The PDK used here is IHP SG13G2 with a modified .lib file: the timing, capacitance and power values were changed, while the .lef, .gds and wire RC files are unchanged. All results below are for the modified .lib, and differ from what the original PDK gives.

`config.mk`:
```
export PLATFORM = ihp-sg13g2
export DESIGN_NAME = wide_axi_stream_zigzag_row_packer
export DESIGN_NICKNAME = d
export VERILOG_FILES = /design/src/rtl/wide_axi_stream_zigzag_row_packer.sv
export SDC_FILE = /design/constraint.sdc
export NUM_CORES = 2
export LEC_CHECK = 0
export BUFFER_PORTS_ARGS = -buffer_cell sg13g2_buf_1
export CAP_MARGIN = 20
export CORE_MARGIN = 22
export CORE_UTILIZATION = 56
export DETAILED_ROUTE_END_ITERATION = 10
export GPL_ROUTABILITY_DRIVEN = 0
export GPL_TIMING_DRIVEN = 0
export LIB_FILES = /design/modified/sg13g2_stdcell_typ_1p20V_25C.lib
export MAX_ROUTING_LAYER = Metal4
export PLACE_DENSITY = 0.79
export SYNTH_ARGS = -nofsm -noshare
export SYNTH_HDL_FRONTEND = slang
export SYNTH_SLANG_ARGS = --single-unit
```
`constraint.sdc`:
```
create_clock -name clock -period 1.4 [get_ports clock]
set_input_delay 0 -clock clock [delete_from_list [all_inputs] [get_ports clock]]
set_output_delay 0 -clock clock [all_outputs]
set_load 0.02 [all_outputs]
```
`src/rtl/wide_axi_stream_zigzag_row_packer.sv`:
```
`default_nettype none

`ifndef WIN
`define WIN 16
`endif

// ============================================================================
// Module      : wide_axi_stream_zigzag_row_packer
// Description : Collects one quantised coefficient per beat (zigzag or
//               raster order, optional early end-of-block) into a ping-pong
//               pair of 8x8 banks. Each completed block is then sent as eight
//               raster rows of 8 coefficients, column 0 in the top lane.
//               Coefficients that were never written read back as zero.
// Revision    : 1.0 - initial release
// ============================================================================
module wide_axi_stream_zigzag_row_packer #(
  parameter int ZIGZAG = 1
) (
  input  logic                clock,
  input  logic                reset_n,
  input  logic [`WIN-1:0]     slave_tdata,
  input  logic                slave_tvalid,
  input  logic                slave_tlast,
  output logic                slave_tready,
  output logic [8*`WIN-1:0]   master_tdata,
  output logic                master_tvalid,
  output logic                master_tlast,
  input  logic                master_tready
);

  localparam int c_win = `WIN;

  // Zigzag index -> raster position (row*8 + col)
  localparam logic [5:0] c_zz [0:63] = '{
    6'd0,  6'd1,  6'd8,  6'd16, 6'd9,  6'd2,  6'd3,  6'd10,
    6'd17, 6'd24, 6'd32, 6'd25, 6'd18, 6'd11, 6'd4,  6'd5,
    6'd12, 6'd19, 6'd26, 6'd33, 6'd40, 6'd48, 6'd41, 6'd34,
    6'd27, 6'd20, 6'd13, 6'd6,  6'd7,  6'd14, 6'd21, 6'd28,
    6'd35, 6'd42, 6'd49, 6'd56, 6'd57, 6'd50, 6'd43, 6'd36,
    6'd29, 6'd22, 6'd15, 6'd23, 6'd30, 6'd37, 6'd44, 6'd51,
    6'd58, 6'd59, 6'd52, 6'd45, 6'd38, 6'd31, 6'd39, 6'd46,
    6'd53, 6'd60, 6'd61, 6'd54, 6'd47, 6'd55, 6'd62, 6'd63
  };

  // Reader states
  localparam logic [0:0] c_st_idle = 1'b0;
  localparam logic [0:0] c_st_send = 1'b1;

  // --------------------------------------------------------------------------
  // Storage and bookkeeping
  // --------------------------------------------------------------------------
  logic [c_win-1:0]   r_mem [0:1][0:63];
  logic [1:0][63:0]   r_mask;
  logic [1:0]         r_full;

  // Writer side
  logic               r_wb;
  logic [5:0]         r_k;
  logic               r_slave_tready;
  logic               w_accept;
  logic               w_close;
  logic [5:0]         w_pos;
  logic [1:0]         w_full_next;
  logic               w_wb_next;

  // Reader side
  logic [0:0]         r_state;
  logic               r_rb;
  logic [2:0]         r_row;
  logic               r_tvalid;
  logic               r_tlast;
  logic [8*c_win-1:0] r_tdata;

  logic [0:0]         w_state_next;
  logic               w_rb_next;
  logic [2:0]         w_row_next;
  logic               w_tvalid_next;
  logic               w_tlast_next;
  logic [8*c_win-1:0] w_tdata_next;
  logic               w_free;
  logic               w_load;
  logic               w_clear;
  logic               w_ld_bank;
  logic [2:0]         w_ld_row;
  logic [8*c_win-1:0] w_ld_data;

  assign slave_tready  = r_slave_tready;
  assign master_tvalid = r_tvalid;
  assign master_tlast  = r_tlast;
  assign master_tdata  = r_tdata;

  // --------------------------------------------------------------------------
  // Writer
  // --------------------------------------------------------------------------
  assign w_accept  = slave_tvalid & r_slave_tready;
  // A block closes on tlast, or on the 64th coefficient even without tlast,
  // so k can never wrap past 63.
  assign w_close   = w_accept & (slave_tlast | (r_k == 6'd63));
  assign w_wb_next = r_wb ^ w_close;

  // Coefficient index to raster position, fixed at elaboration
  generate
    if (ZIGZAG != 0) begin : g_zigzag
      assign w_pos = c_zz[r_k];
    end else begin : g_raster
      assign w_pos = r_k;
    end
  endgenerate

  // Next full flags: the reader frees its bank, the writer fills its own.
  // Both never target the same bank: the writer only writes a bank that is
  // not full and the reader only frees one that is.
  always_comb begin
    w_full_next = r_full;
    if (w_free) begin
      w_full_next[r_rb] = 1'b0;
    end
    if (w_close) begin
      w_full_next[r_wb] = 1'b1;
    end
  end

  // Writer control, bank flags and written masks.
  // A bank's mask is cleared when the reader releases it rather than when the
  // writer switches onto it, so a bank that is still being read is never
  // blanked; an empty bank is therefore always clean when writing starts.
  always_ff @(posedge clock or negedge reset_n) begin
    if (!reset_n) begin
      r_wb           <= 1'b0;
      r_k            <= 6'd0;
      r_full         <= 2'b00;
      r_mask         <= '0;
      r_slave_tready <= 1'b1;
    end else begin
      r_full         <= w_full_next;
      r_wb           <= w_wb_next;
      r_slave_tready <= ~w_full_next[w_wb_next];
      if (w_accept) begin
        r_k <= w_close ? 6'd0 : (r_k + 6'd1);
      end
      if (w_free) begin
        r_mask[r_rb] <= '0;
      end
      if (w_accept) begin
        r_mask[r_wb][w_pos] <= 1'b1;
      end
    end
  end

  // Coefficient storage; unwritten entries are hidden by the mask on read
  always_ff @(posedge clock) begin
    if (w_accept) begin
      r_mem[r_wb][w_pos] <= slave_tdata;
    end
  end

  // --------------------------------------------------------------------------
  // Row read-out of the bank/row selected by the reader's next state
  // --------------------------------------------------------------------------
  generate
    for (genvar c = 0; c < 8; c++) begin : g_col
      logic [5:0] w_addr;
      assign w_addr = {w_ld_row, 3'(c)};
      assign w_ld_data[(8-c)*c_win-1 -: c_win] =
        r_mask[w_ld_bank][w_addr] ? r_mem[w_ld_bank][w_addr] : '0;
    end
  endgenerate

  // --------------------------------------------------------------------------
  // Reader
  // --------------------------------------------------------------------------
  // Next-state logic: start a block, advance rows, chain into the other bank
  always_comb begin
    w_state_next  = r_state;
    w_rb_next     = r_rb;
    w_row_next    = r_row;
    w_tvalid_next = r_tvalid;
    w_tlast_next  = r_tlast;
    w_free        = 1'b0;
    w_load        = 1'b0;
    w_clear       = 1'b0;
    w_ld_bank     = r_rb;
    w_ld_row      = r_row;
    case (r_state)
      c_st_idle: begin
        if (r_full[r_rb]) begin
          w_state_next  = c_st_send;
          w_row_next    = 3'd0;
          w_load        = 1'b1;
          w_ld_row      = 3'd0;
          w_tvalid_next = 1'b1;
          w_tlast_next  = 1'b0;
        end
      end
      c_st_send: begin
        if (r_tvalid && master_tready) begin
          if (r_row == 3'd7) begin
            w_free    = 1'b1;
            w_rb_next = ~r_rb;
            if (r_full[~r_rb]) begin
              // Next block already waiting: row 0 follows without a bubble
              w_load       = 1'b1;
              w_ld_bank    = ~r_rb;
              w_ld_row     = 3'd0;
              w_row_next   = 3'd0;
              w_tlast_next = 1'b0;
            end else begin
              w_state_next  = c_st_idle;
              w_row_next    = 3'd0;
              w_tvalid_next = 1'b0;
              w_tlast_next  = 1'b0;
              w_clear       = 1'b1;
            end
          end else begin
            w_row_next   = r_row + 3'd1;
            w_load       = 1'b1;
            w_ld_row     = r_row + 3'd1;
            w_tlast_next = (r_row == 3'd6);
          end
        end
      end
      default: begin
        w_state_next  = c_st_idle;
        w_row_next    = 3'd0;
        w_tvalid_next = 1'b0;
        w_tlast_next  = 1'b0;
        w_clear       = 1'b1;
      end
    endcase
  end

  // Output data: a new row on load, zero when leaving SEND, else held
  assign w_tdata_next = w_load ? w_ld_data : (w_clear ? '0 : r_tdata);

  // Reader registers; outputs only move on a load or a handshake
  always_ff @(posedge clock or negedge reset_n) begin
    if (!reset_n) begin
      r_state  <= c_st_idle;
      r_rb     <= 1'b0;
      r_row    <= 3'd0;
      r_tvalid <= 1'b0;
      r_tlast  <= 1'b0;
      r_tdata  <= '0;
    end else begin
      r_state  <= w_state_next;
      r_rb     <= w_rb_next;
      r_row    <= w_row_next;
      r_tvalid <= w_tvalid_next;
      r_tlast  <= w_tlast_next;
      r_tdata  <= w_tdata_next;
    end
  end

endmodule

`default_nettype wire

```
`ihp-sg13g2_excerpts/config.mk`:
```
# Excerpt of ihp-sg13g2/config.mk
# A value set with ?= is a default, which the design's own settings replace.
export DONT_USE_CELLS += \
sg13g2_lgcp_1 \
sg13g2_sighold \
sg13g2_slgcp_1 \
sg13g2_dfrbp_2
export CORE_MARGIN ?= 17.5
export PLACE_DENSITY ?= 0.65
export MIN_ROUTING_LAYER    ?= Metal2
export MAX_ROUTING_LAYER    ?= Metal5
```
`ihp-sg13g2_excerpts/tech.lef`:
```
# Excerpt of ihp-sg13g2/lef/sg13g2_tech.lef
LAYER Metal1
  TYPE ROUTING ;
  DIRECTION HORIZONTAL ;
  PITCH 0.42 ;
  WIDTH 0.16 ;
END Metal1
LAYER Metal2
  TYPE ROUTING ;
  DIRECTION VERTICAL ;
  PITCH 0.48 ;
  WIDTH 0.20 ;
END Metal2
LAYER Metal3
  TYPE ROUTING ;
  DIRECTION HORIZONTAL ;
  PITCH 0.42 ;
  WIDTH 0.20 ;
END Metal3
LAYER Metal4
  TYPE ROUTING ;
  DIRECTION VERTICAL ;
  PITCH 0.48 ;
  WIDTH 0.20 ;
END Metal4
LAYER Metal5
  TYPE ROUTING ;
  DIRECTION HORIZONTAL ;
  PITCH 0.42 ;
  WIDTH 0.20 ;
END Metal5
# Excerpt of ihp-sg13g2/lef/sg13g2_stdcell.lef
SITE CoreSite
  CLASS CORE ;
  SIZE 0.48 BY 3.78 ;
END CoreSite
```
`ihp-sg13g2_excerpts/setRC.tcl`:
```
# Excerpt of ihp-sg13g2/setRC.tcl
# Resistance in kohm and capacitance in pF, per um of wire. Final timing uses extracted values instead.
set_layer_rc -layer Metal2 -resistance 2.53519E-03 -capacitance 1.69121E-04
set_layer_rc -layer Metal3 -resistance 1.54329E-03 -capacitance 1.82832E-04
set_layer_rc -layer Metal4 -resistance 6.31424E-04 -capacitance 1.66454E-04
set_layer_rc -layer Metal5 -resistance 6.84051E-04 -capacitance 8.57431E-05
set_wire_rc -signal -resistance 2.07259E-03 -capacitance 1.73072E-04
set_wire_rc -clock -resistance 2.48603E-03 -capacitance 1.44812E-04
```
`ihp-sg13g2_excerpts/modified/cells.lib`:
```
/* Modified .lib (not the original IHP SG13G2 values) */
/* Excerpt of the modified library that the flow read. It holds, for a selection of cell families,
   the type with the most total area after synthesis. It also covers part of the worst setup path
   after layout. Delay tables are given for some arcs of that path, cut to the rows and columns near
   its slews and loads. Of an arc's conditions, only those that set its delay on the path are kept.
   Further tables are examples, with their first few index points only. Other cells, attributes and
   tables are omitted. */
/* /design/modified/sg13g2_stdcell_typ_1p20V_25C.lib (modified) */
library (sg13g2_stdcell_typ_1p20V_25C) {
  delay_model : table_lookup;
  capacitive_load_unit (1,pf);
  leakage_power_unit : "1pW";
  time_unit : "1ns";
  voltage_unit : "1V";
  nom_voltage : 1.2;
  power_lut_template (POWER_7x7ds1) {
    variable_1 : input_transition_time;
    variable_2 : total_output_net_capacitance;
  }
  lu_table_template (TIMING_DELAY_7x7ds1) {
    variable_1 : input_net_transition;
    variable_2 : total_output_net_capacitance;
  }
  power_lut_template (passive_POWER_7x1ds1) {
    variable_1 : input_transition_time;
  }
  cell (sg13g2_a21o_1) {
    area : 12.7008;
    cell_leakage_power : 150.381;
    pin (X) {
      direction : "output";
      function : "((A1*A2)+B1)";
    }
    pin (A1) {
      direction : "input";
      capacitance : 0.00293499;
    }
    pin (A2) {
      direction : "input";
      capacitance : 0.00303193;
    }
    pin (B1) {
      direction : "input";
      capacitance : 0.00284216;
    }
  }
  cell (sg13g2_a22oi_1) {
    area : 10.8486;
    pin (Y) {
      direction : "output";
      function : "!((A1*A2)+(B1*B2))";
      timing () {
        related_pin : "A2";
        timing_sense : negative_unate;
        timing_type : combinational;
        when : "(A1 * B1)";
        cell_rise (TIMING_DELAY_7x7ds1) {
          index_1 ("0.0186, 0.0966");
          index_2 ("0.039, 0.0648, 0.108");
          values ( \
            "0.1887, 0.288332, 0.454509", \
            "0.211704, 0.311202, 0.478029" \
          );
        }
      }
    }
    pin (A1) {
      direction : "input";
      capacitance : 0.0033519;
    }
    pin (A2) {
      direction : "input";
      capacitance : 0.00334335;
    }
    pin (B1) {
      direction : "input";
      capacitance : 0.0032809;
    }
    pin (B2) {
      direction : "input";
      capacitance : 0.00325662;
    }
  }
  cell (sg13g2_and2_1) {
    area : 9.072;
    cell_leakage_power : 78.4377;
    pin (X) {
      direction : "output";
      function : "(A*B)";
    }
    pin (A) {
      direction : "input";
      capacitance : 0.00244086;
    }
    pin (B) {
      direction : "input";
      capacitance : 0.00243468;
    }
  }
  cell (sg13g2_and2_2) {
    area : 10.8864;
    pin (X) {
      direction : "output";
      function : "(A*B)";
      timing () {
        related_pin : "B";
        timing_sense : positive_unate;
        timing_type : combinational;
        cell_rise (TIMING_DELAY_7x7ds1) {
          index_1 ("0.0966, 0.174, 0.3294, 0.6408");
          index_2 ("0.001, 0.0468");
          values ( \
            "0.100788, 0.166764", \
            "0.121471, 0.18892", \
            "0.152567, 0.223117", \
            "0.197829, 0.274726" \
          );
        }
      }
    }
    pin (A) {
      direction : "input";
      capacitance : 0.00243709;
    }
    pin (B) {
      direction : "input";
      capacitance : 0.00245109;
    }
  }
  cell (sg13g2_buf_1) {
    area : 7.2576;
    pin (X) {
      direction : "output";
      function : "A";
      timing () {
        related_pin : "A";
        timing_sense : positive_unate;
        timing_type : combinational;
        cell_fall (TIMING_DELAY_7x7ds1) {
          index_1 ("0.0186, 0.0966");
          index_2 ("0.001, 0.0234, 0.039");
          values ( \
            "0.0495364, 0.101418, 0.134208", \
            "0.0803524, 0.133608, 0.16646" \
          );
        }
      }
    }
    pin (A) {
      direction : "input";
      capacitance : 0.00248973;
    }
  }
  cell (sg13g2_buf_4) {
    area : 14.5152;
    cell_leakage_power : 222.654;
    pin (X) {
      direction : "output";
      function : "A";
      internal_power () {
        related_pin : "A";
        rise_power (POWER_7x7ds1) {
          index_1 ("0.0186, 0.0966, 0.174");
          index_2 ("0.001, 0.0936, 0.156");
          values ( \
            "0.0261902, 0.0287759, 0.0289817", \
            "0.0258065, 0.0276098, 0.0280554", \
            "0.0262095, 0.027241, 0.0275181" \
          );
        }
      }
    }
    pin (A) {
      direction : "input";
      capacitance : 0.00407237;
    }
  }
  cell (sg13g2_dfrbpq_1) {
    area : 48.9888;
    cell_leakage_power : 581.988;
    pin (Q) {
      direction : "output";
      function : "IQ";
    }
    pin (CLK) {
      direction : "input";
      capacitance : 0.00351749;
      internal_power () {
        rise_power (passive_POWER_7x1ds1) {
          index_1 ("0.0186, 0.0966, 0.174");
          values ( \
            "0.01889, 0.0182295, 0.0182746" \
          );
        }
      }
    }
    pin (D) {
      direction : "input";
      capacitance : 0.00180292;
    }
    pin (RESET_B) {
      direction : "input";
      capacitance : 0.00646006;
    }
    ff (IQ,IQN) {
      clear : "RESET_B'";
      clocked_on : "CLK";
      next_state : "D";
    }
  }
  cell (sg13g2_dfrbpq_2) {
    area : 50.8032;
    pin (Q) {
      direction : "output";
      function : "IQ";
      timing () {
        related_pin : "CLK";
        timing_sense : non_unate;
        timing_type : rising_edge;
        cell_rise (TIMING_DELAY_7x7ds1) {
          index_1 ("0.0186, 0.0966");
          index_2 ("0.0468, 0.078, 0.1296");
          values ( \
            "0.138762, 0.164026, 0.205559", \
            "0.160535, 0.18578, 0.227368" \
          );
        }
      }
    }
    pin (CLK) {
      direction : "input";
      capacitance : 0.00352941;
    }
    pin (D) {
      direction : "input";
      capacitance : 0.00180757;
    }
    pin (RESET_B) {
      direction : "input";
      capacitance : 0.00651601;
    }
    ff (IQ,IQN) {
      clear : "RESET_B'";
      clocked_on : "CLK";
      next_state : "D";
    }
  }
  cell (sg13g2_inv_1) {
    area : 5.4432;
    cell_leakage_power : 35.9118;
    pin (Y) {
      direction : "output";
      function : "!(A)";
      timing () {
        related_pin : "A";
        timing_sense : negative_unate;
        timing_type : combinational;
        cell_rise (TIMING_DELAY_7x7ds1) {
          index_1 ("0.0186, 0.0966, 0.174");
          index_2 ("0.001, 0.0234");
          values ( \
            "0.0185082, 0.0764072", \
            "0.0358501, 0.114641", \
            "0.0445134, 0.144927" \
          );
        }
      }
    }
    pin (A) {
      direction : "input";
      capacitance : 0.00283878;
    }
  }
  cell (sg13g2_mux2_1) {
    area : 18.144;
    cell_leakage_power : 172.437;
    pin (X) {
      direction : "output";
      function : "(!S*A0)+(S*A1)";
      timing () {
        related_pin : "A0";
        timing_sense : positive_unate;
        timing_type : combinational;
        cell_rise (TIMING_DELAY_7x7ds1) {
          index_1 ("0.0186, 0.0966, 0.174");
          index_2 ("0.001, 0.0234, 0.039");
          values ( \
            "0.0536561, 0.101618, 0.131766", \
            "0.0777754, 0.125964, 0.156177", \
            "0.0941884, 0.142983, 0.173293" \
          );
        }
      }
      internal_power () {
        related_pin : "S";
        rise_power (POWER_7x7ds1) {
          index_1 ("0.0186, 0.0966");
          index_2 ("0.001, 0.0234");
          values ( \
            "0.0087137, 0.00907908", \
            "0.00862601, 0.00897286" \
          );
        }
      }
    }
    pin (A0) {
      direction : "input";
      capacitance : 0.00328105;
    }
    pin (A1) {
      direction : "input";
      capacitance : 0.00340384;
    }
    pin (S) {
      direction : "input";
      capacitance : 0.00595937;
    }
  }
  cell (sg13g2_nand2_1) {
    area : 7.2576;
    cell_leakage_power : 59.3093;
    pin (Y) {
      direction : "output";
      function : "!(A*B)";
    }
    pin (A) {
      direction : "input";
      capacitance : 0.00383829;
    }
    pin (B) {
      direction : "input";
      capacitance : 0.0039609;
    }
  }
  cell (sg13g2_nand4_1) {
    area : 10.8864;
    pin (Y) {
      direction : "output";
      function : "!(A*B*C*D)";
      timing () {
        related_pin : "A";
        timing_sense : negative_unate;
        timing_type : combinational;
        cell_fall (TIMING_DELAY_7x7ds1) {
          index_1 ("0.0186, 0.0966");
          index_2 ("0.001, 0.0234");
          values ( \
            "0.0485709, 0.200778", \
            "0.0707912, 0.229076" \
          );
        }
      }
    }
    pin (A) {
      direction : "input";
      capacitance : 0.00381847;
    }
    pin (B) {
      direction : "input";
      capacitance : 0.00400375;
    }
    pin (C) {
      direction : "input";
      capacitance : 0.00402866;
    }
    pin (D) {
      direction : "input";
      capacitance : 0.00398912;
    }
  }
  cell (sg13g2_nor2_1) {
    area : 7.2576;
    cell_leakage_power : 82.9235;
    pin (Y) {
      direction : "output";
      function : "!(A+B)";
    }
    pin (A) {
      direction : "input";
      capacitance : 0.00325353;
    }
    pin (B) {
      direction : "input";
      capacitance : 0.00312339;
    }
  }
  cell (sg13g2_nor3_1) {
    area : 9.072;
    pin (Y) {
      direction : "output";
      function : "!(A+B+C)";
      timing () {
        related_pin : "B";
        timing_sense : negative_unate;
        timing_type : combinational;
        cell_rise (TIMING_DELAY_7x7ds1) {
          index_1 ("0.0186, 0.0966");
          index_2 ("0.001, 0.0234");
          values ( \
            "0.0748952, 0.283673", \
            "0.101307, 0.313839" \
          );
        }
      }
    }
    pin (A) {
      direction : "input";
      capacitance : 0.00322175;
    }
    pin (B) {
      direction : "input";
      capacitance : 0.00323382;
    }
    pin (C) {
      direction : "input";
      capacitance : 0.00310167;
    }
  }
  cell (sg13g2_o21ai_1) {
    area : 9.072;
    cell_leakage_power : 125.374;
    pin (Y) {
      direction : "output";
      function : "!((A1+A2)*B1)";
      timing () {
        related_pin : "A2";
        timing_sense : negative_unate;
        timing_type : combinational;
        cell_rise (TIMING_DELAY_7x7ds1) {
          index_1 ("0.0186, 0.0966, 0.174");
          index_2 ("0.001, 0.0234, 0.039");
          values ( \
            "0.0567293, 0.209873, 0.314024", \
            "0.0852605, 0.244432, 0.348925", \
            "0.105286, 0.278191, 0.383108" \
          );
        }
      }
    }
    pin (A1) {
      direction : "input";
      capacitance : 0.00451788;
    }
    pin (A2) {
      direction : "input";
      capacitance : 0.0044764;
    }
    pin (B1) {
      direction : "input";
      capacitance : 0.0043009;
    }
  }
  cell (sg13g2_or2_1) {
    area : 9.072;
    cell_leakage_power : 103.406;
    pin (X) {
      direction : "output";
      function : "(A+B)";
      timing () {
        related_pin : "A";
        timing_sense : positive_unate;
        timing_type : combinational;
        cell_rise (TIMING_DELAY_7x7ds1) {
          index_1 ("0.0186, 0.0966, 0.174");
          index_2 ("0.001, 0.0234, 0.039");
          values ( \
            "0.0383294, 0.0831919, 0.112726", \
            "0.0636007, 0.108819, 0.13839", \
            "0.079898, 0.125708, 0.15525" \
          );
        }
      }
    }
    pin (A) {
      direction : "input";
      capacitance : 0.00316;
    }
    pin (B) {
      direction : "input";
      capacitance : 0.00294031;
    }
  }
  cell (sg13g2_tiehi) {
    area : 7.2576;
    cell_leakage_power : 64.4534;
    pin (L_HI) {
      direction : "output";
      function : "1";
    }
  }
  cell (sg13g2_xnor2_1) {
    area : 14.5152;
    cell_leakage_power : 146.075;
    pin (Y) {
      direction : "output";
      function : "!(A^B)";
      timing () {
        related_pin : "A";
        timing_sense : non_unate;
        timing_type : combinational;
        cell_rise (TIMING_DELAY_7x7ds1) {
          index_1 ("0.0186, 0.0966");
          index_2 ("0.001, 0.0234");
          values ( \
            "0.0337256, 0.115577", \
            "0.0508014, 0.135521" \
          );
        }
      }
    }
    pin (A) {
      direction : "input";
      capacitance : 0.00500339;
    }
    pin (B) {
      direction : "input";
      capacitance : 0.0045286;
    }
  }
}
```
# results with the modified .lib
* Cells and area after synthesis, for the excerpt's cell types
Cells by type:
- dfrbpq_1 | number 2321, area of all instances 113703.0 um^2
- mux2_1 | number 2081, area of all instances 37757.7 um^2
- buf_4 | number 300, area of all instances 4354.6 um^2
- nand2_1 | number 449, area of all instances 3258.7 um^2
- buf_1 | number 293, area of all instances 2126.5 um^2
- a21o_1 | number 121, area of all instances 1536.8 um^2
- a22oi_1 | number 127, area of all instances 1377.8 um^2
- o21ai_1 | number 137, area of all instances 1242.9 um^2
- nor2_1 | number 112, area of all instances 812.9 um^2
- or2_1 | number 72, area of all instances 653.2 um^2
- and2_1 | number 25, area of all instances 226.8 um^2
- inv_1 | number 32, area of all instances 174.2 um^2
- nor3_1 | number 13, area of all instances 117.9 um^2
- xnor2_1 | number 6, area of all instances 87.1 um^2
- nand4_1 | number 7, area of all instances 76.2 um^2
- and2_2 | number 1, area of all instances 10.9 um^2
- tiehi | number 1, area of all instances 7.3 um^2
- types not in the excerpt (24) | number 1249, area of all instances 29418.7 um^2
- total | number 7347, area of all instances 196942.9 um^2

* Slew, load and delay along the final worst setup path
Loads are pin plus wire capacitance. Wire resistance can move a delay away from a plain table lookup.
Start of the path: path type register to register, launch clock arrival 0.4577 ns
Arc by arc:
- dfrbpq_2 | arc CLK -> Q, transitions rise -> rise, wire delay to the input 0.0000 ns, input slew 0.0270 ns, output load 0.0708 pF, cell delay 0.1587 ns, output arrival 0.6165 ns
- nand4_1 | arc A -> Y, transitions rise -> fall, wire delay to the input 0.0022 ns, input slew 0.0872 ns, output load 0.0140 pF, cell delay 0.1598 ns, output arrival 0.7785 ns
- buf_4 | arc A -> X, transitions fall -> fall, wire delay to the input 0.0002 ns, input slew 0.1584 ns, output load 0.0233 pF, cell delay 0.1274 ns, output arrival 0.9062 ns
- o21ai_1 | arc A2 -> Y, transitions fall -> rise, wire delay to the input 0.0004 ns, input slew 0.0343 ns, output load 0.0183 pF, cell delay 0.1816 ns, output arrival 1.0881 ns
- and2_2 | arc B -> X, transitions rise -> rise, wire delay to the input 0.0001 ns, input slew 0.2023 ns, output load 0.0429 pF, cell delay 0.1884 ns, output arrival 1.2766 ns
- buf_16 | arc A -> X, transitions rise -> rise, wire delay to the input 0.0014 ns, input slew 0.0884 ns, output load 0.0584 pF, cell delay 0.0946 ns, output arrival 1.3726 ns
- nand2_2 | arc A -> Y, transitions rise -> fall, wire delay to the input 0.0015 ns, input slew 0.0288 ns, output load 0.0300 pF, cell delay 0.0812 ns, output arrival 1.4553 ns
- buf_1 | arc A -> X, transitions fall -> fall, wire delay to the input 0.0004 ns, input slew 0.0841 ns, output load 0.0074 pF, cell delay 0.0905 ns, output arrival 1.5462 ns
- buf_1 | arc A -> X, transitions fall -> fall, wire delay to the input 0.0001 ns, input slew 0.0316 ns, output load 0.0222 pF, cell delay 0.1039 ns, output arrival 1.6502 ns
- nor3_1 | arc B -> Y, transitions fall -> rise, wire delay to the input 0.0003 ns, input slew 0.0722 ns, output load 0.0198 pF, cell delay 0.2701 ns, output arrival 1.9206 ns
- nor4_2 | arc D -> Y, transitions rise -> fall, wire delay to the input 0.0005 ns, input slew 0.2890 ns, output load 0.0106 pF, cell delay 0.1020 ns, output arrival 2.0231 ns
- a22oi_1 | arc A2 -> Y, transitions fall -> rise, wire delay to the input 0.0002 ns, input slew 0.0745 ns, output load 0.0484 pF, cell delay 0.2400 ns, output arrival 2.2633 ns
- buf_8 | arc A -> X, transitions rise -> rise, wire delay to the input 0.0029 ns, input slew 0.2857 ns, output load 0.0474 pF, cell delay 0.1536 ns, output arrival 2.4198 ns
- buf_16 | arc A -> X, transitions rise -> rise, wire delay to the input 0.0004 ns, input slew 0.0437 ns, output load 0.0437 pF, cell delay 0.0718 ns, output arrival 2.4921 ns
- buf_16 | arc A -> X, transitions rise -> rise, wire delay to the input 0.0006 ns, input slew 0.0239 ns, output load 0.1100 pF, cell delay 0.0716 ns, output arrival 2.5642 ns
- o21ai_1 | arc A2 -> Y, transitions rise -> fall, wire delay to the input 0.0105 ns, input slew 0.0422 ns, output load 0.0033 pF, cell delay 0.0546 ns, output arrival 2.6293 ns
At the end point: data arrival time 2.6293 ns, data required time 1.7791 ns, setup slack -0.8502 ns

# results with the modified .lib
==> impl_results.md <==
- Die width: 637.0 um
- Final wirelength: 716.6 mm
- Hold Crit Class: primary input to flop
- Largest net degree at the start of global routing: 17
- Path type of the worst setup path: flop to flop
- First-pass GRT wire length: 877.7 mm
- Worst slew margin: 0.6416
- VDD IR-drop max: 42.15 mV
- Via-to-Cell Ratio: 7.811
- Syn-to-layout area delta: 29.37%
- Pins Over Slew Limit: 0
- Mapped cell area: 196900 um2
- #FFs+latches synth: 2321
- Setup ws final: -0.8502 ns
- Core area: 349600 um2
- Power per cell area: 1432 nW/um2
- DIE AREA: 405800 um2
- Top Ports: 152
- Worst slack at placement: -2.217 ns
- Final non-filler cell total: 11130
- Flop-to-flop setup slack: -0.85 ns
- Max-fanout violation count: 4
- Outcome: complete, but fails checks
- Insertion delay of the later-clocked pin in the worst-skew pair: 0.46 ns
- Cell accounting for the most synthesized area: dfrbpq_1
- Per-cell routed wire length: 64.39 um
- Cells after Synth: 7347
- Hold Fails Final Rpt: 0
- Ys Warns: 1
- HP Start: slave_tdata[10]
- Tap cells: 0
- Root Driver: buf_16
- Hold Path Sink: r_mem[0][298]$_DFFE_PP_
- Worst Skew: 0.01656 ns
- Hold depth: 4
- Endpoints failing setup: 2362
- Unique masters post-synth: 41
- Congestion Overflow GR: 0
- CTS Buffer Depth: 4
- Pleak: 8.454 uW
- Arrival @ worst endpoint: 2.63 ns
- Fin crit period: 2.250 ns
- Critical R2R Capture: master_tdata[25]$_DFFE_PN0P_
- R2r startpoint: r_row[1]$_DFFE_PN0P_
- Critical path endpoint category: flop
- Seq/Total Area, Yosys: 0.5773
- Post-route DRC: 0
- Critical Path Source Type: flop
- Main synth FF type: dfrbpq_1
- Port Buffers: 133
- TritonCTS Buffers: 372
- Setup TNS Final: -1053.33 ns
- RSZ-0062 raised after global routing: yes
- DRT antenna net count: 0
- Placed insts: 10160
- Max_cap viols: 0
- Routed via count: 86930
- Syn_area_per_cell: 26.81 um2
- CTS tree: done
- Chip Height: 637.0 um
- Clock Sinks: 2321
- Post-layout net count: 11110
- Clock slew at reported path FFs: 0.03 ns
- Num rows: 156
- FMAX: 0.4444 GHz
- Post-synth top area share: 0.5773
- Failing checks: max-fanout violations, negative setup slack
- Worst path required time: 1.78 ns
- Initial antenna violation count: 4
- Final period util: 1.607
- Synth area leaders: dfrbpq_1 (58%), mux2_1 (19%), mux4_1 (10%), buf_4 (2.2%), buf_8 (1.8%)
- H-tree level count: 6
- Largest fanout on the critical path: 8
- Initial Util: 0.5634
- Final HPWL DP: 530.7 mm
- Worst slew pin tran: 0.8986 ns
- Share of layout cells above drive strength 1: 0.1564
- Vias in the first global route: 76600
- R2R depth: 15
- Gr usage total: 0.2851
- Initial DRT Pass Iterations: 8
- 1st-iter DRT viols: 12800
[metal layers]
metal	global-route usage	part of all wire	wire, um
Metal5	-	0	0
Metal2	0.4711	0.41	296600
Metal3	0.3472	0.45	321400
Metal4	0.02235	0.14	98590
[report_power, final]
| group | internal [uW] | switching, uW | total [uW] |
|---|---|---|---|
| logic | 59500 | 51900 | 111000 |
| clock network | 61000 | 24900 | 85900 |
| registers | 165000 | 2180 | 167000 |
| total | 286000 | 78900 | 365000 |
[through the flow]
| step | utilization | hold slack [ns] | instance area (um2) | total power, uW |
|---|---|---|---|---|
| 4_1_cts | 0.6978 | -0.006816 | 243900 | 344000 |
| 3_5_place_dp | 0.6223 | 0.1802 | 217500 | 250400 |
| 3_3_place_gp | 0.6090 | 0.1778 | 212900 | 241200 |
| 6_report | 0.7289 | 0.1434 | 254800 | 364800 |
| 5_1_grt | 0.7288 | 0.05392 | 254700 | 365700 |
| 2_1_floorplan | - | 0.05626 | 211900 | 218900 |
[kinds of logic (layout without fill, tap and decap cells)]
| logic type | Yosys count | count (layout) | share of synthesized area |
|---|---|---|---|
| muxes | 2602 | 2602 | 0.2925 |
| buffers and inverters | 863 | 2586 | 0.05774 |
| other | 1 | 2060 | 0.00003685 |
| xor gates and xnor gates | 9 | 9 | 0.0006633 |
| and+or+nand+nor | 1102 | 1102 | 0.04729 |
| AOI/OAI and AO/OA | 449 | 449 | 0.02442 |
| DFF | 2321 | 2321 | 0.5773 |
[how the worst max path moves through the flow]
stage                              start  depth (start not counted)                       endpoint
6_report            r_row[1]$_DFFE_PN0P_                         15   master_tdata[25]$_DFFE_PN0P_
2_1_floorplan       r_row[2]$_DFFE_PN0P_                         14  master_tdata[102]$_DFFE_PN0P_
4_1_cts        master_tvalid$_DFFE_PN0P_                         16  master_tdata[123]$_DFFE_PN0P_
5_1_grt             r_row[2]$_DFFE_PN0P_                         15  master_tdata[123]$_DFFE_PN0P_
3_5_place_dp        r_row[2]$_DFFE_PN0P_                         17   master_tdata[86]$_DFFE_PN0P_
3_3_place_gp                     reset_n                          1   master_tdata[81]$_DFFE_PN0P_
[sequential cells by signal, indices dropped and copies added (netlist names)]
signal	flops
r_mask	128
slave_tready	1
master_tlast	1
r_full	2
master_tvalid	1
r_k	6
r_row	3
r_mem	2048
r_rb	1
r_state	1
r_wb	1
master_tdata	128
[what timing repair did]
action                                  4_1_cts  5_1_grt
gates resized for setup                    1062      693
endpoints found under the setup margin     2405     2356
hold buffers                                 43        0
hold endpoints to repair                    340        0
setup buffers                               110      422
pin swaps                                   116      269
[area by class of cell]
| class | instances | area [um2] |
|---|---|---|
| Antenna cell | 12 | 65.32 |
| Buffer | 808 | 15010 |
| Clock buffer | 402 | 18200 |
| Clock inverter | 1 | 18.14 |
| Fill cell | 12250 | 94770 |
| Inverter | 35 | 210.5 |
| Multi-Input combinational cell | 4162 | 72670 |
| Sequential cell | 2321 | 113700 |
| Tie cell | 2048 | 14860 |
| Timing Repair Buffer | 1340 | 20030 |
[cells in the final DEF (no fill, tap or decap), types with 3 or more instances in the layout]
cell / instances
dfrbpq_2: 8
a22oi_1: 127
buf_16: 671
or2_1: 72
nand2_2: 83
nor4_2: 19
nor3_2: 7
mux4_1: 521
or3_1: 5
mux2_1: 2078
nand2b_1: 162
a221oi_1: 12
nand4_1: 7
nand3b_1: 4
a21oi_2: 36
xor2_1: 3
inv_1: 28
nor2_2: 72
nor2b_1: 10
buf_2: 156
nand2_1: 385
and2_1: 24
buf_4: 251
xnor2_1: 6
nor3_1: 11
nand2b_2: 9
a21o_1: 119
antennanp: 12
dfrbpq_1: 2313
buf_8: 409
nor4_1: 5
o21ai_1: 137
tiehi: 2048
nand3_1: 169
dlygate4sd3_1: 43
a21oi_1: 16
inv_2: 5
buf_1: 1020
nor2_1: 49
mux2_2: 3
[critical path, stage by stage (launching register included)]
cell and delay (ns):
dfrbpq_2 0.16, nand4_1 0.16, buf_4 0.13, o21ai_1 0.18, and2_2 0.19, buf_16 0.09, nand2_2 0.08, buf_1 0.09
buf_1 0.10, nor3_1 0.27, nor4_2 0.10, a22oi_1 0.24, buf_8 0.15, buf_16 0.07, buf_16 0.07, o21ai_1 0.05
[cells in the mapped netlist (5+ instances only)]
cell type / number
and2_1: 25
buf_8: 149
dfrbpq_1: 2321
nor3_1: 13
a21oi_1: 51
mux4_1: 521
buf_4: 300
nand2b_1: 169
nor2_2: 9
o21ai_1: 137
nor2_1: 112
nand3_1: 169
or3_1: 5
nand2_1: 449
inv_1: 32
nor4_1: 13
a221oi_1: 12
a22oi_1: 127
nand4_1: 7
nor2b_1: 11
nor4_2: 11
xnor2_1: 6
nand2_2: 19
mux2_1: 2081
a21o_1: 121
buf_1: 293
buf_16: 11
or2_1: 72
buf_2: 75
nor3_2: 5
No activity file was read; power rests on OpenSTA's default activity.
